==> src/rtl/tow_pkg.sv <==
// Shared types and helpers for the tug-of-war scorer: round state, position
// arithmetic and the LED score pattern generator.
package tow_pkg;

    typedef enum logic [1:0] {
        PLAY  = 2'd0,
        WIN_L = 2'd1,
        WIN_R = 2'd2
    } tow_state_e;

    localparam int MAX_SCORE_W = 64;

    // Signed width that holds -steps..+steps.
    function automatic int pos_width(input int steps);
        return $clog2(steps + 1) + 1;
    endfunction

    // Boost tile index for a rope position: bit i <-> position i-steps.
    function automatic int pos_index(input int p, input int steps);
        return p + steps;
    endfunction

    // LED pattern, MSB = furthest-left; callers truncate to 2*steps+2 bits.
    function automatic logic [MAX_SCORE_W-1:0] score_pattern(input int steps,
                                                             input tow_state_e st,
                                                             input int p);
        logic [MAX_SCORE_W-1:0] pat;
        case (st)
            WIN_L:   pat = ((64'(1) << steps) - 64'(1)) << (steps + 2);
            WIN_R:   pat = (64'(1) << steps) - 64'(1);
            default: begin
                if (p == 0)     pat = 64'(3) << steps;
                else if (p < 0) pat = 64'(1) << (steps + 1 - p);
                else            pat = 64'(1) << (steps - p);
            end
        endcase
        return pat;
    endfunction

endpackage

==> src/rtl/tow_score_decode.sv <==
// Purely combinational decode of round state and rope position into the
// LED score vector.
module tow_score_decode
    import tow_pkg::*;
#(
    parameter  int STEPS   = 3,
    localparam int SCORE_W = 2*STEPS+2,
    localparam int PW      = pos_width(STEPS)
) (
    input  tow_state_e             state,
    input  logic signed [PW-1:0]   pos,
    output logic [SCORE_W-1:0]     score
);

    always_comb begin
        score = SCORE_W'(score_pattern(STEPS, state, int'(pos)));
    end

endmodule

==> src/rtl/tow_scorer.sv <==
// Tug-of-war scorer: rope position, optional boost tiles (TOW_BOOST_EN),
// best-of match game counters and held round wins.
module tow_scorer
    import tow_pkg::*;
#(
    parameter  int STEPS        = 3,
    parameter  int GAMES_TO_WIN = 3,
    localparam int SCORE_W      = 2*STEPS+2,
    localparam int GW           = $clog2(GAMES_TO_WIN+1),
    localparam int PW           = pos_width(STEPS),
    localparam int BW           = 2*STEPS+1
) (
    input  logic                  clk,
    input  logic                  rst,
    input  logic                  winrnd,
    input  logic                  right,
    input  logic                  leds_on,
    input  logic                  tie,
    input  logic                  next_round,
    input  logic [BW-1:0]         boost_in,
    output logic [SCORE_W-1:0]    score,
    output logic signed [PW-1:0]  pos,
    output logic [GW-1:0]         games_l,
    output logic [GW-1:0]         games_r,
    output logic                  round_won,
    output logic                  winner,
    output logic                  match_over
);

    localparam logic [GW-1:0] GMAX = GW'(GAMES_TO_WIN);

    tow_state_e           state_q, state_d;
    logic signed [PW-1:0] pos_q, pos_d;
    logic [GW-1:0]        games_l_q, games_l_d, games_r_q, games_r_d;
    logic                 round_won_q, round_won_d;
    logic                 winner_q, winner_d;
    logic                 mr;
    int                   step;
    int                   target;

`ifdef TOW_BOOST_EN
    localparam int IW = $clog2(BW);
    logic [BW-1:0] boost_q, boost_d;
    logic [IW-1:0] boost_idx;
    assign boost_idx = IW'(pos_index(int'(pos_q), STEPS));
`else
    logic boost_unused;
    assign boost_unused = ^boost_in;
`endif

    assign match_over = (state_q != PLAY) && (games_l_q == GMAX || games_r_q == GMAX);

    // NOTE: every comb output gets a default first so no path infers a latch.
    always_comb begin
        state_d     = state_q;
        pos_d       = pos_q;
        games_l_d   = games_l_q;
        games_r_d   = games_r_q;
        round_won_d = 1'b0;
        winner_d    = winner_q;
        mr          = (right & leds_on) | (~right & ~leds_on);
        step        = 1;
`ifdef TOW_BOOST_EN
        boost_d = boost_q;
        // Double move only for a proper push by a player at or behind neutral.
        if (leds_on && boost_q[boost_idx] && (mr ? (pos_q <= 0) : (pos_q >= 0)))
            step = 2;
`endif
        target = int'(pos_q) + (mr ? step : -step);

        case (state_q)
            PLAY: begin
`ifdef TOW_BOOST_EN
                if (pos_q == '0) boost_d = boost_in;
`endif
                if (winrnd && !tie) begin
                    if (target > STEPS) begin
                        state_d     = WIN_R;
                        games_r_d   = (games_r_q == GMAX) ? games_r_q : games_r_q + 1'b1;
                        round_won_d = 1'b1;
                        winner_d    = 1'b1;
                    end else if (target < -STEPS) begin
                        state_d     = WIN_L;
                        games_l_d   = (games_l_q == GMAX) ? games_l_q : games_l_q + 1'b1;
                        round_won_d = 1'b1;
                        winner_d    = 1'b0;
                    end else begin
                        pos_d = PW'(target);
                    end
                end
            end
            default: begin
                if (next_round) begin
                    state_d = PLAY;
                    pos_d   = '0;
`ifdef TOW_BOOST_EN
                    boost_d = boost_in;
`endif
                    if (match_over) begin
                        games_l_d = '0;
                        games_r_d = '0;
                    end
                end
            end
        endcase
    end

    // NOTE: state registers use non-blocking assignments only; reset is synchronous.
    always_ff @(posedge clk) begin
        if (rst) begin
            state_q     <= PLAY;
            pos_q       <= '0;
            games_l_q   <= '0;
            games_r_q   <= '0;
            round_won_q <= 1'b0;
            winner_q    <= 1'b0;
`ifdef TOW_BOOST_EN
            boost_q     <= '0;
`endif
        end else begin
            state_q     <= state_d;
            pos_q       <= pos_d;
            games_l_q   <= games_l_d;
            games_r_q   <= games_r_d;
            round_won_q <= round_won_d;
            winner_q    <= winner_d;
`ifdef TOW_BOOST_EN
            boost_q     <= boost_d;
`endif
        end
    end

    tow_score_decode #(.STEPS(STEPS)) u_decode (
        .state (state_q),
        .pos   (pos_q),
        .score (score)
    );

    assign pos       = pos_q;
    assign games_l   = games_l_q;
    assign games_r   = games_r_q;
    assign round_won = round_won_q;
    assign winner    = winner_q;

endmodule

==> config.mk <==
export PLATFORM = ihp-sg13g2
export DESIGN_NAME = tow_scorer
export DESIGN_NICKNAME = d
export VERILOG_FILES = /design/src/rtl/tow_pkg.sv /design/src/rtl/tow_score_decode.sv /design/src/rtl/tow_scorer.sv
export SDC_FILE = /design/constraint.sdc
export NUM_CORES = 1
export LEC_CHECK = 0
export BUFFER_PORTS_ARGS = -buffer_cell sg13g2_buf_2
export CAP_MARGIN = 20
export CORE_AREA = 18 18 81 84
export DETAILED_ROUTE_END_ITERATION = 10
export DIE_AREA = 0 0 99 102
export SYNTH_ARGS = -nofsm -noshare
export SYNTH_HDL_FRONTEND = slang
export SYNTH_SLANG_ARGS = --single-unit
==> constraint.sdc <==
create_clock -name clk -period 1 [get_ports clk]
set_input_delay 0.2 -clock clk [delete_from_list [all_inputs] [get_ports clk]]
set_output_delay 0.2 -clock clk [all_outputs]
set_load 0.005 [all_outputs]
==> ihp-sg13g2_excerpts/config.mk <==
# From ihp-sg13g2/config.mk (excerpt)
# The design's config.mk overrides what is set with ?=.
export DONT_USE_CELLS += \
sg13g2_lgcp_1 \
sg13g2_sighold \
sg13g2_slgcp_1 \
sg13g2_dfrbp_2
export IO_PLACER_V ?= Metal2
export IO_PLACER_H ?= Metal3
export CORE_MARGIN ?= 17.5
export PLACE_DENSITY ?= 0.65
export MIN_ROUTING_LAYER    ?= Metal2
export MAX_ROUTING_LAYER    ?= Metal5
==> ihp-sg13g2_excerpts/tech.lef <==
# From ihp-sg13g2/lef/sg13g2_tech.lef (excerpt)
LAYER Metal2
  TYPE ROUTING ;
  DIRECTION VERTICAL ;
  PITCH 0.48 ;
  WIDTH 0.20 ;
END Metal2
LAYER Metal3
  TYPE ROUTING ;
  DIRECTION HORIZONTAL ;
  PITCH 0.42 ;
  WIDTH 0.20 ;
END Metal3
LAYER Metal4
  TYPE ROUTING ;
  DIRECTION VERTICAL ;
  PITCH 0.48 ;
  WIDTH 0.20 ;
END Metal4
LAYER Metal5
  TYPE ROUTING ;
  DIRECTION HORIZONTAL ;
  PITCH 0.42 ;
  WIDTH 0.20 ;
END Metal5
# From ihp-sg13g2/lef/sg13g2_stdcell.lef (excerpt)
SITE CoreSite
  CLASS CORE ;
  SIZE 0.48 BY 3.78 ;
END CoreSite
==> ihp-sg13g2_excerpts/setRC.tcl <==
# From ihp-sg13g2/setRC.tcl (excerpt)
# kohm/um and pF/um, for estimates until the routed wires are extracted.
set_layer_rc -layer Metal2 -resistance 2.53519E-03 -capacitance 1.69121E-04
set_layer_rc -layer Metal3 -resistance 1.54329E-03 -capacitance 1.82832E-04
set_layer_rc -layer Metal4 -resistance 6.31424E-04 -capacitance 1.66454E-04
set_layer_rc -layer Metal5 -resistance 6.84051E-04 -capacitance 8.57431E-05
set_wire_rc -signal -resistance 2.07259E-03 -capacitance 1.73072E-04
set_wire_rc -clock -resistance 2.48603E-03 -capacitance 1.44812E-04
==> ihp-sg13g2_excerpts/cells.lib <==
/* An excerpt, not the whole library; the values are those that the flow read. Cells: for some kinds
   of gate, the type with the most total area after synthesis (run 1). It also covers part of the
   worst setup path after layout (run 1). Delay tables are given for some arcs of that path. Further
   tables are examples, with their first few index points only. Other cells, attributes and tables
   are omitted. */
/* ihp-sg13g2/lib/sg13g2_stdcell_typ_1p20V_25C.lib */
library (sg13g2_stdcell_typ_1p20V_25C) {
  delay_model : table_lookup;
  capacitive_load_unit (1,pf);
  leakage_power_unit : "1pW";
  time_unit : "1ns";
  voltage_unit : "1V";
  nom_temperature : 25;
  nom_voltage : 1.2;
  operating_conditions (sg13g2_stdcell_typ_1p20V_25C) {
    process : 1;
    temperature : 25;
    voltage : 1.2;
  }
  lu_table_template (TIMING_DELAY_7x7ds1) {
    variable_1 : input_net_transition;
    variable_2 : total_output_net_capacitance;
  }
  power_lut_template (passive_POWER_7x1ds1) {
    variable_1 : input_transition_time;
  }
  cell (sg13g2_a21oi_1) {
    area : 9.072;
    cell_leakage_power : 114.477;
    pin (Y) {
      direction : "output";
      function : "!((A1*A2)+B1)";
    }
    pin (A1) {
      direction : "input";
      capacitance : 0.00301392;
      rise_capacitance : 0.00298592;
      fall_capacitance : 0.00304192;
    }
    pin (A2) {
      direction : "input";
      capacitance : 0.00304949;
      rise_capacitance : 0.00309582;
      fall_capacitance : 0.00300316;
    }
    pin (B1) {
      direction : "input";
      capacitance : 0.00287829;
      rise_capacitance : 0.0029488;
      fall_capacitance : 0.00280779;
    }
  }
  cell (sg13g2_buf_2) {
    area : 9.072;
    pin (X) {
      direction : "output";
      function : "A";
      timing () {
        related_pin : "A";
        timing_sense : positive_unate;
        timing_type : combinational;
        cell_rise (TIMING_DELAY_7x7ds1) {
          index_1 ("0.0186, 0.0966, 0.174, 0.3294, 0.6408, 1.263, 2.5074");
          index_2 ("0.001, 0.0468, 0.078, 0.1296, 0.216, 0.36, 0.6");
          values ( \
            "0.0560683, 0.126202, 0.169967, 0.241918, 0.362315, 0.562233, 0.895548", \
            "0.0935084, 0.164723, 0.20844, 0.280341, 0.400506, 0.601202, 0.934418", \
            "0.117733, 0.190429, 0.234213, 0.306203, 0.42641, 0.626761, 0.960431", \
            "0.152792, 0.229717, 0.272788, 0.344359, 0.46425, 0.664215, 0.997503", \
            "0.200937, 0.287749, 0.330368, 0.401223, 0.520785, 0.719891, 1.05289", \
            "0.26609, 0.368462, 0.411913, 0.48229, 0.601108, 0.800279, 1.13212", \
            "0.354724, 0.48041, 0.528316, 0.600564, 0.719995, 0.917843, 1.24889" \
          );
        }
      }
    }
    pin (A) {
      direction : "input";
      capacitance : 0.00261926;
      rise_capacitance : 0.002663;
      fall_capacitance : 0.00257552;
    }
  }
  cell (sg13g2_buf_8) {
    area : 23.5872;
    cell_leakage_power : 692.69;
    pin (X) {
      direction : "output";
      function : "A";
    }
    pin (A) {
      direction : "input";
      capacitance : 0.00856578;
      rise_capacitance : 0.00870885;
      fall_capacitance : 0.00842272;
    }
  }
  cell (sg13g2_dfrbpq_1) {
    area : 48.9888;
    cell_leakage_power : 510.516;
    pin (Q) {
      direction : "output";
      function : "IQ";
    }
    pin (CLK) {
      direction : "input";
      capacitance : 0.00276968;
      rise_capacitance : 0.00296935;
      fall_capacitance : 0.00253673;
      internal_power () {
        rise_power (passive_POWER_7x1ds1) {
          index_1 ("0.0186, 0.0966");
          values ( \
            "0.0110468, 0.0106605" \
          );
        }
      }
    }
    pin (D) {
      direction : "input";
      capacitance : 0.00141962;
      rise_capacitance : 0.00140953;
      fall_capacitance : 0.00142972;
    }
    pin (RESET_B) {
      direction : "input";
      capacitance : 0.00508666;
      rise_capacitance : 0.00509659;
      fall_capacitance : 0.00507838;
    }
    ff (IQ,IQN) {
      clear : "RESET_B'";
      clocked_on : "CLK";
      next_state : "D";
    }
  }
  cell (sg13g2_nand3_1) {
    area : 9.072;
    pin (Y) {
      direction : "output";
      function : "!(A*B*C)";
      timing () {
        related_pin : "B";
        timing_sense : negative_unate;
        timing_type : combinational;
        cell_fall (TIMING_DELAY_7x7ds1) {
          index_1 ("0.0186, 0.0966, 0.174, 0.3294, 0.6408, 1.263, 2.5074");
          index_2 ("0.001, 0.0234, 0.039, 0.0648, 0.108, 0.18, 0.3");
          values ( \
            "0.0533148, 0.188643, 0.281644, 0.435409, 0.692412, 1.12095, 1.83511", \
            "0.0793009, 0.223065, 0.316535, 0.470481, 0.727995, 1.15692, 1.87092", \
            "0.0964369, 0.254611, 0.349713, 0.504202, 0.761771, 1.19054, 1.9057", \
            "0.119542, 0.308527, 0.411013, 0.569884, 0.82877, 1.25777, 1.97299", \
            "0.151558, 0.395689, 0.514605, 0.689952, 0.960926, 1.39386, 2.10871", \
            "0.19783, 0.52577, 0.675432, 0.886294, 1.19177, 1.65365, 2.38264", \
            "0.268195, 0.709684, 0.911292, 1.18024, 1.55747, 2.09096, 2.88425" \
          );
        }
      }
    }
    pin (A) {
      direction : "input";
      capacitance : 0.00287977;
      rise_capacitance : 0.00291574;
      fall_capacitance : 0.0028438;
    }
    pin (B) {
      direction : "input";
      capacitance : 0.00300949;
      rise_capacitance : 0.00311491;
      fall_capacitance : 0.00290407;
    }
    pin (C) {
      direction : "input";
      capacitance : 0.00297917;
      rise_capacitance : 0.00310025;
      fall_capacitance : 0.00285809;
    }
  }
  cell (sg13g2_o21ai_1) {
    area : 9.072;
    pin (Y) {
      direction : "output";
      function : "!((A1+A2)*B1)";
      timing () {
        related_pin : "A2";
        timing_sense : negative_unate;
        timing_type : combinational;
        cell_rise (TIMING_DELAY_7x7ds1) {
          index_1 ("0.0186, 0.0966, 0.174, 0.3294, 0.6408, 1.263, 2.5074");
          index_2 ("0.001, 0.0234, 0.039, 0.0648, 0.108, 0.18, 0.3");
          values ( \
            "0.0584838, 0.216364, 0.323736, 0.501108, 0.797254, 1.29094, 2.11355", \
            "0.0878974, 0.251992, 0.359716, 0.537206, 0.834034, 1.32767, 2.1505", \
            "0.108542, 0.286795, 0.394957, 0.572486, 0.869307, 1.3633, 2.186", \
            "0.138326, 0.351492, 0.466028, 0.646014, 0.942668, 1.43697, 2.25916", \
            "0.182284, 0.454787, 0.590403, 0.787454, 1.09313, 1.58775, 2.4096", \
            "0.246029, 0.602823, 0.773941, 1.01491, 1.36082, 1.8818, 2.7062", \
            "0.341258, 0.812032, 1.03885, 1.34698, 1.78162, 2.39048, 3.28783" \
          );
        }
      }
    }
    pin (A1) {
      direction : "input";
      capacitance : 0.00337155;
      rise_capacitance : 0.00346418;
      fall_capacitance : 0.00327892;
    }
    pin (A2) {
      direction : "input";
      capacitance : 0.0033406;
      rise_capacitance : 0.00352754;
      fall_capacitance : 0.00315366;
    }
    pin (B1) {
      direction : "input";
      capacitance : 0.00320963;
      rise_capacitance : 0.00329962;
      fall_capacitance : 0.00311964;
    }
  }
}
# The excerpt's cells in the synthesized netlist (run 1)
# synth_cell_usage
cell_type	count	total_area_um2
dfrbpq_1	11	538.9
a21oi_1	8	72.6
buf_8	3	70.8
nand3_1	6	54.4
o21ai_1	6	54.4
other types (22)	56	546.1
total	90	1337.2

# Cell delays on the worst setup path of the routed design (run 1)
# Extracted parasitics: loads include the wires, and delays are computed at the effective capacitance, not at the whole load.
# layout_path_start
path_type	reg-to-output
launch_clock_arrival_ns	0.1728
# layout_arcs
cell_type	pins	edges	wire_delay_in_ns	input_slew_ns	fanout	load_cap_pF	arc_delay_ns	out_arrival_ns
dfrbpq_2	CLK->Q	rise->rise	0.0000	0.0802	6	0.0313	0.2444	0.4172
nand2b_2	A_N->Y	rise->rise	0.0003	0.0744	5	0.0223	0.1280	0.5455
nand3_1	B->Y	rise->fall	0.0003	0.0613	2	0.0128	0.1414	0.6872
o21ai_1	A2->Y	fall->rise	0.0002	0.1294	1	0.0038	0.1177	0.8051
buf_2	A->X	rise->rise	0.0000	0.0884	1	0.0081	0.1006	0.9057
# layout_capture
t_arrival_ns	0.9058
t_required_ns	0.8000
slack_ns	-0.1058

==> results.md, run 1 <==
- Outcome: finished, violations left
- Failing checks: setup timing
- Slew headroom: 93.1%
- Routed vias: 867
- Hold Path Depth: 2
- Synth warn: 1
- Number of clock sinks: 11
- GRT overflow: 0
- Reg2Reg Depth: 7
- Commonest non-fill, non-tap cell in the layout: buf_2
- Comb pwr share: 22.6%
- Clock Power Share: 16.4%
- Crit share post-route: 111%
- Seq pwr share: 61.0%
- Antenna-violating nets left: 0
- Crit path required time: 0.80 ns
- CTS Buf Count: 3
- Layout Nets: 177
- Share of cells above drive strength 1: 40.1%
- Worst-Margin Slew: 0.172 ns
- CTS tree: done
- Synth top area share: 40.3%
- DP HPWL: 2380 um
- Fmax: 904 MHz
- # H-tree levels: 1
- Well Taps: 0
- Worst R2R Setup Slack: -0.08 ns
- Hold Crit Class: in -> reg
- Startpoint Class: flop
- Top post-synthesis cells by area: dfrbpq_1 40%, a21oi_1 5.4%, buf_8 5.3%, nand2b_1 4.7%, nand2_1 4.3%
- First-pass GRT wire length: 5130 um
- Maxcap violations: 0
- Switching power: 0.000215 W
- Drt wl/cell: 20.0 um
- Fin worst setup slack: -0.106 ns
- Port Buf Inserts: 24
- Total wire length: 3250 um
- Lkg Pwr: 132 nW
- Layout Skew: 0.0108 ns
- Switch share: 21.1%
- Clock Latency Late Sink: 0.17 ns
- Final Critical Period: 1.11 ns
- Slew Viols, Final: 0
- Initial core utilization: 33.3%
- Hold worst-path end: state_q[1]
- Power per cell area: 498 nW/um^2
- Vias/cell: 5.35
- GPL Wtd Cong: 0.527
- CP Class: reg -> out
- Core Region: 4010 sq um
- # rows: 17
- Iteration-0 DRC count of the detailed router: 97
- # diodes: 0
- Worst r2r dst: games_r[0]
- Total GRT Usage: 4.56%
- Largest area contributor in the netlist: dfrbpq_1
- Post-placement cell count: 142
- Final Hold Viols: 0
- Top Ports: 32
- Hold_sp: rst
- Finish-stage setup viols: 17
- Non-Filler Instances: 162
- Drc violations: 0
- Mean Syn Cell Area: 14.9 sq um
- Number of distinct library cells after synthesis: 27
- Most frequent cells in the layout: 37 x buf_2, 24 x buf_1, 11 x tiehi
- Initial antenna violation count: 0
- Post-Syn Instances: 90
- P&R area growth vs syn: 53.2%
- Drt first pass iters: 4
- Root buffer cell: buf_2
- Die area: 10100 sq um
- Setup WS pre-CTS: -0.131 ns
- Filler instances: 254
- Chip width: 99 um
- Register area share after synthesis: 40.3%
- Max VDD drop: 2.93 mV
- Worst-path clk slew: 0.08 ns
- Seq cells post-synth: 11
- Crit end category: output port
- Crit path DAT: 0.91 ns
- Largest net degree at the start of global routing: 8
- Die Y: 102 um
- Max FO, Critical Path: 6
- Vias in the first global route: 829
- Max-fanout violation count: 0
- Clock Path Buffers: 2
- RSZ-0062 raised after global routing: true
- Post-Syn Area: 1340 sq um
- Internal power: 0.000805 W
- Worst r2r src: pos[1]
==> cell type report <==
type	instances	area, sq um	share of cell area (%)
clock buffer	3	27.2	1.33
clock inverter	1	5.44	0.266
inverter	5	32.7	1.59
multi-input combinational	68	757	36.9
sequential	11	546	26.7
tie	11	79.8	3.90
timing repair buffer	63	601	29.3
==> cell families (layout without fill, tap and decap cells) <==
kind of cell,after synthesis,in the layout,share of synthesized area (%)
flip-flops,11,11,40.3
buffers and inverters,10,72,8.41
AND/OR/NAND/NOR,45,45,31.3
XOR/XNOR,3,3,3.26
multiplexers,2,2,2.85
AO/OA/AOI/OAI,18,18,13.3
other,1,11,0.543
==> power by group through the flow <==
| stage | sequential [W] | clock [W] | combinational (W) |
|---|---|---|---|
| floorplan | 0.000630 | 0 | 0.000124 |
| detailed placement | 0.000632 | 0 | 0.000176 |
| global placement | 0.000632 | 0 | 0.000172 |
| finish | 0.000623 | 0.000167 | 0.000230 |
| global route | 0.000622 | 0.000192 | 0.000250 |
| CTS | 0.000621 | 0.000173 | 0.000207 |
==> synthesized netlist by cell type, drive strengths merged <==
| cell | n |
|---|---|
| o21ai | 6 |
| or4 | 1 |
| a221oi | 1 |
| nor4 | 1 |
| nand3b | 4 |
| nand4 | 2 |
| nor3 | 4 |
| or2 | 2 |
| tiehi | 1 |
| nand2b | 7 |
| a21oi | 8 |
| nor2b | 3 |
| buf | 5 |
| xor2 | 1 |
| a21o | 2 |
| nor2 | 5 |
| and2 | 2 |
| mux2 | 2 |
| dfrbpq | 11 |
| nand2 | 8 |
| a22oi | 1 |
| nand3 | 6 |
| inv | 5 |
| xnor2 | 2 |
==> flip-flops by register name, indices dropped and copies added, names as in the netlist <==
signal     cells
games_r        2
pos            3
winner         1
round_won      1
games_l        2
state_q        2
==> how the worst max path moves through the flow <==
stage / startpoint / end / slack (ns) / depth (start not counted)
final: state_q[0] / score[6] / -0.11 / 4
after CTS: pos[1] / score[0] / -0.08 / 6
after detailed placement: right / games_l[1] / -0.13 / 7
after global placement: right / games_l[1] / -0.07 / 7
after global routing: state_q[1] / score[1] / -0.19 / 5
after floorplan: pos[2] / games_l[0] / 0.05 / 6
==> layer usage <==
layer	routed length (um)	up-vias	GRT usage, %
Metal5	0	-	0
Metal4	180	0	0
Metal3	1250	35	6.39
Metal2	1810	378	12.5
Metal1	-	454	-
==> through the flow <==
stage          utilization (%)  hold WS [ns]  total power [W]  TNS [ns]  cell area (sq um)
6_report                  51.1         0.173          0.00102    -0.832               2050
5_1_grt                   51.1         0.165          0.00106     -2.33               2050
4_1_cts                   47.4         0.163          0.00100    -0.713               1900
3_5_place_dp              42.7         0.302         0.000808    -0.440               1710
3_3_place_gp              42.7         0.293         0.000804    -0.258               1710
2_1_floorplan                -         0.285         0.000754         0               1410
==> worst max-delay path: stages, from the launching register on <==
cell and delay [ns]:
dfrbpq_2 0.24, nand2b_2 0.13, nand3_1 0.14, o21ai_1 0.12, buf_2 0.10
==> timing repair <==
| action | CTS | global route |
|---|---|---|
| setup buffers | 10 | 6 |
| cloned | 0 | 0 |
| hold buffers | 0 | 0 |
| endpoints found under the setup margin | 12 | 19 |
| gates resized for setup | 17 | 23 |
| pin swaps | 9 | 12 |
Power figures use the tool's default switching activity.
==> inputs of run 2 (changes only) <==
--- a/config.mk
+++ b/config.mk
@@ -10,6 +10,7 @@
 export CORE_AREA = 18 18 81 84
 export DETAILED_ROUTE_END_ITERATION = 10
 export DIE_AREA = 0 0 99 102
+export PLACE_DENSITY_LB_ADDON = 0.1
 export SYNTH_ARGS = -nofsm -noshare
 export SYNTH_HDL_FRONTEND = slang
 export SYNTH_SLANG_ARGS = --single-unit
==> run 2 against run 1 <==
The flow still finishes with violations (setup timing). Sequential share of layout area increased by 1.4 points. Fmax increased by 2.1%. Non-clock buffer count decreased by 3. Clock power decreased by 9%. Wire length decreased by 4.6%. First-iteration DRC count decreased by 18%. Flip-flop and latch count unchanged. Worst hold slack improved by 0.055 ns. Clock skew decreased by 0.0091 ns. Combinational power decreased by 15%. Final cell count decreased by 1.9%. Critical path type unchanged. Highest routed layer unchanged.
==> results.md, run 2 (synthesized netlist as in run 1, its figures left out) <==
- Outcome: finished, violations left
- Failing checks: setup timing
- Post-placement cell count: 142
- CTS Buf Count: 3
- Port Buf Inserts: 24
- Kind of cell adding the most delay to the critical path: simple AND/OR/NAND/NOR gates
- Max VDD drop: 5.27 mV
- Crit path DAT: 0.88 ns
- Crit end category: output port
- Die area: 10100 sq um
- Setup crit start: state_q[0]
- Slew Viols, Final: 0
- Worst-path clk slew: 0.06 ns
- Worst Path Buf+Inv: 2
- Largest register FFs: 3
- Max-fanout violation count: 0
- Total GRT Usage: 4.38%
- Max FO, Critical Path: 5
- Drt first pass iters: 4
- Core Region: 4010 sq um
- Layout Skew: 0.00169 ns
- # hold bufs at CTS: 0
- Routed vias: 790
- Layout Nets: 174
- GPL Wtd Cong: 0.523
- Fmax: 923 MHz
- Number of clock sinks: 11
- Hold_ws: 0.229 ns
- Hold Crit Class: in -> reg
- Vias in the first global route: 817
- Max incr delay on CP: 0.20 ns
- P&R area growth vs syn: 45.9%
- CP Class: reg -> out
- Initial antenna violation count: 0
- Power per cell area: 497 nW/um^2
- Top Ports: 32
- Comb pwr share: 20.1%
- Worst-Margin Slew: 0.224 ns
- CP max-delay cell: dfrbpq_2
- First-pass GRT wire length: 4890 um
- Maxcap violations: 0
- Finish-stage setup viols: 11
- Vias/cell: 4.97
- Final Critical Period: 1.08 ns
- Total wire length: 3100 um
- Commonest non-fill, non-tap cell in the layout: buf_2
- # rows: 17
- Startpoint Class: flop
- Cells along the critical path: buf_2 > nand2b_2 > nand3_1 > o21ai_1 > buf_2
- Internal power: 0.000779 W
- GRT overflow: 0
- Clock Latency Late Sink: 0.16 ns
- Final Hold Viols: 0
- DP HPWL: 2340 um
- # H-tree levels: 1
- Share of cells above drive strength 1: 36.5%
- Fin worst setup slack: -0.0831 ns
- Switch share: 19.5%
- Initial core utilization: 33.3%
- Well Taps: 0
- Crit path required time: 0.80 ns
- Chip width: 99 um
- RSZ-0062 raised after global routing: true
- Crit share post-route: 108%
- Filler instances: 277
- Die Y: 102 um
- Non-Filler Instances: 159
- # diodes: 0
- Switching power: 0.000189 W
- Seq pwr share: 64.2%
- Critical path's most frequent cell: buf_2
- Drc violations: 0
- Clock Path Buffers: 2
- Lkg Pwr: 133 nW
- Drt wl/cell: 19.5 um
- Final core occ: 48.6%
- Iteration-0 DRC count of the detailed router: 80
- Antenna-violating nets left: 0
- Slew headroom: 91.0%
- Largest net degree at the start of global routing: 9
- CTS tree: done
- Clock Power Share: 15.7%
- Worst r2r src: pos[1]
- Most frequent cells in the layout: 38 x buf_2, 23 x buf_1, 11 x tiehi
- Hold_sp: rst
- Root buffer cell: buf_2
[run 2: path summary, 6_finish.rpt]
path / to / slack, ns / depth (start not counted)
max: score[5] / -0.08 / 5
min: state_q[0] / 0.23 / 2
max reg2reg: games_r[1] / -0.05 / 7
min reg2reg: winner / 0.31 / 2
[run 2: metal layers]
metal / wire length [um] / part of all wire (%) / track usage [%]
Metal5: 0 / 0 / 0
Metal4: 60 / 1.9 / 0
Metal3: 1270 / 41 / 6.13
Metal2: 1770 / 57 / 12.0
[run 2: power by group through the flow]
stage	sequential [W]	combinational [W]	clock, W
2_1_floorplan	0.000630	0.000124	0
3_3_place_gp	0.000631	0.000170	0
3_5_place_dp	0.000631	0.000172	0
4_1_cts	0.000622	0.000183	0.000162
5_1_grt	0.000620	0.000219	0.000187
6_report	0.000622	0.000195	0.000152
[run 2: what timing repair did]
item / in CTS / in global routing
setup buffers: 9 / 6
pin swaps: 7 / 12
gates resized for setup: 13 / 15
hold endpoints to repair: 0 / 0
setup endpoints to repair: 12 / 18
[run 2: layout make-up]
cell class / count / area, sq um / area share (%)
clock buffers: 3 / 27.2 / 1.40
clock inverters: 1 / 5.44 / 0.279
inverters: 5 / 27.2 / 1.40
multi-input cells: 68 / 731 / 37.5
flip-flops and latches: 11 / 548 / 28.1
tie cells: 11 / 79.8 / 4.09
repair buffers: 60 / 532 / 27.3
[run 2: metrics by stage]
step | setup TNS, ns | setup WS [ns] | area, sq um | total power (W)
2_1_floorplan | 0 | 0.0542 | 1410 | 0.000754
3_3_place_gp | -0.236 | -0.0727 | 1710 | 0.000802
3_5_place_dp | -0.273 | -0.0728 | 1710 | 0.000804
4_1_cts | -0.553 | -0.0823 | 1840 | 0.000967
5_1_grt | -1.70 | -0.177 | 1950 | 0.00103
6_report | -0.570 | -0.0831 | 1950 | 0.000969
[run 2: worst register-to-register path, stage delays in order, from the launching register on]
cell	delay (ns)
dfrbpq_2	0.20
buf_1	0.08
nand3b_1	0.12
buf_2	0.11
nand3b_1	0.10
a221oi_1	0.17
nor2_1	0.07
nor3_2	0.07
==> inputs of run 3 (changes only) <==
--- a/config.mk
+++ b/config.mk
@@ -10,7 +10,7 @@
 export CORE_AREA = 18 18 81 84
 export DETAILED_ROUTE_END_ITERATION = 10
 export DIE_AREA = 0 0 99 102
-export PLACE_DENSITY_LB_ADDON = 0.1
+export PLACE_DENSITY = 0.64
 export SYNTH_ARGS = -nofsm -noshare
 export SYNTH_HDL_FRONTEND = slang
 export SYNTH_SLANG_ARGS = --single-unit
==> run 3 against run 2 <==
Critical path type unchanged. Flip-flop and latch count did not move. Final cell count rose by 4.4%. Power rose by 3.1%. The run still ends with setup timing unresolved. Clock skew barely moved.
==> results.md, run 3 (synthesized netlist as in run 1, its figures left out) <==
- Final Critical Period: 1.13 ns
- Routed vias: 854
- Die area: 10100 sq um
- Initial core utilization: 33.3%
- Metal3 routed WL: 1210 um
- Most frequent cells in the layout: 35 x buf_2, 29 x buf_1, 11 x tiehi
- Worst-Margin Slew: 0.270 ns
- Final core occ: 52.1%
- Die Y: 102 um
- # rows: 17
- Core Region: 4010 sq um
- Maxcap violations: 0
- CTS tree: done
- # diodes: 0
- Worst r2r dst: games_l[0]
- Layout Nets: 181
- Largest register FFs: 3
- First-pass GRT wire length: 4870 um
- Vias in the first global route: 802
- Total wire length: 3290 um
- Crit path required time: 0.80 ns
- Final Hold Viols: 0
- Chip width: 99 um
- CTS Buf Count: 3
- Drt wl/cell: 19.8 um
- Largest net degree at the start of global routing: 9
- P&R area growth vs syn: 56.2%
- Filler instances: 245
- Setup WS pre-CTS: -0.0860 ns
- Reg2Reg Depth: 9
- Startpoint Class: flop
- Fin worst setup slack: -0.128 ns
- Well Taps: 0
- Max-fanout violation count: 0
- Top Ports: 32
- Share of cells above drive strength 1: 39.8%
- Number of clock sinks: 11
- Antenna-violating nets left: 0
- Drt first pass iters: 4
- # hold bufs at CTS: 0
- # H-tree levels: 1
- Worst r2r src: state_q[1]
- Finish-stage setup viols: 18
- Port Buf Inserts: 24
- Slew headroom: 89.2%
- Commonest non-fill, non-tap cell in the layout: buf_2
- Iteration-0 DRC count of the detailed router: 59
- Hold_sp: rst
- Max VDD drop: 2.77 mV
- Root buffer cell: buf_2
- Hold_ws: 0.221 ns
- Worst-path clk slew: 0.07 ns
- Hold Crit Class: in -> reg
- RSZ-0062 raised after global routing: true
- Lkg Pwr: 132 nW
- Layout Skew: 0.00130 ns
- CP Class: reg -> out
- Non-Filler Instances: 166
- Clock Latency Late Sink: 0.17 ns
- GRT overflow: 0
- Outcome: finished, violations left
- Clock Path Buffers: 2
- Fmax: 886 MHz
- Worst R2R Setup Slack: -0.09 ns
- Post-route cell area: 2090 sq um
- DP HPWL: 2430 um
- Crit path DAT: 0.93 ns
- Setup crit end: score[2]
- Initial antenna violation count: 0
- Vias/cell: 5.14
- Power per cell area: 478 nW/um^2
- Setup crit start: state_q[1]
- GPL Wtd Cong: 0.497
- Metal2 WL: 2010 um
- Max FO, Critical Path: 3
- Post-placement cell count: 145
- DP Area: 1730 sq um
- Crit share post-route: 113%
- Crit end category: output port
- Total GRT Usage: 4.34%
- Drc violations: 0
- Failing checks: setup timing
- Routed length on Metal4: 65 um
- Slew Viols, Final: 0
run 3: final cells by class:
| cell class | count | area (sq um) | area share (%) |
|---|---|---|---|
| sequential | 11 | 546 | 26.2 |
| inverter | 5 | 27.2 | 1.30 |
| clock inverter | 1 | 5.44 | 0.261 |
| tie | 11 | 79.8 | 3.82 |
| timing repair buffer | 67 | 633 | 30.3 |
| multi-input combinational | 68 | 769 | 36.8 |
| clock buffer | 3 | 27.2 | 1.30 |
run 3: report_power, final:
| part | internal (W) | switching (W) |
|---|---|---|
| registers | 0.000613 | 0.0000104 |
| logic | 0.000115 | 0.0000999 |
| clock network | 0.0000632 | 0.0000968 |
| total | 0.000792 | 0.000207 |
run 3: per-layer routing:
metal	part of all wire (%)	vias to the layer above	global-route usage [%]
Metal5	0	-	0
Metal4	2.0	0	0
Metal3	37	12	6.43
Metal2	61	384	11.4
Metal1	-	458	-
run 3: repair_timing:
| action | 4_1_cts | 5_1_grt |
|---|---|---|
| endpoints found under the hold margin | 0 | 0 |
| endpoints found under the setup margin | 10 | 19 |
| pin swaps | 9 | 13 |
| setup buffers | 7 | 12 |
| gates resized for setup | 14 | 27 |
run 3: metrics by stage:
step / TNS (ns) / power [W]
detailed placement: -0.425 / 0.000809
global route: -2.62 / 0.00104
CTS: -0.531 / 0.000979
finish: -1.17 / 0.000999
global placement: -0.222 / 0.000803
floorplan: 0 / 0.000754
run 3: worst max-delay path: stages (launching register included):
cell and delay, ns:
dfrbpq_2 0.21, buf_8 0.07, nand2b_2 0.09, buf_2 0.09
nand3_1 0.09, o21ai_1 0.10, buf_2 0.10
run 3: worst min-delay path by stage:
| stage | endpoint | slack (ns) | cells after the start |
|---|---|---|---|
| after floorplan | winner | 0.29 | 2 |
| after global placement | winner | 0.29 | 2 |
| after detailed placement | winner | 0.29 | 2 |
| after CTS | winner | 0.21 | 2 |
| after global routing | state_q[0] | 0.21 | 2 |
| final | state_q[0] | 0.22 | 2 |
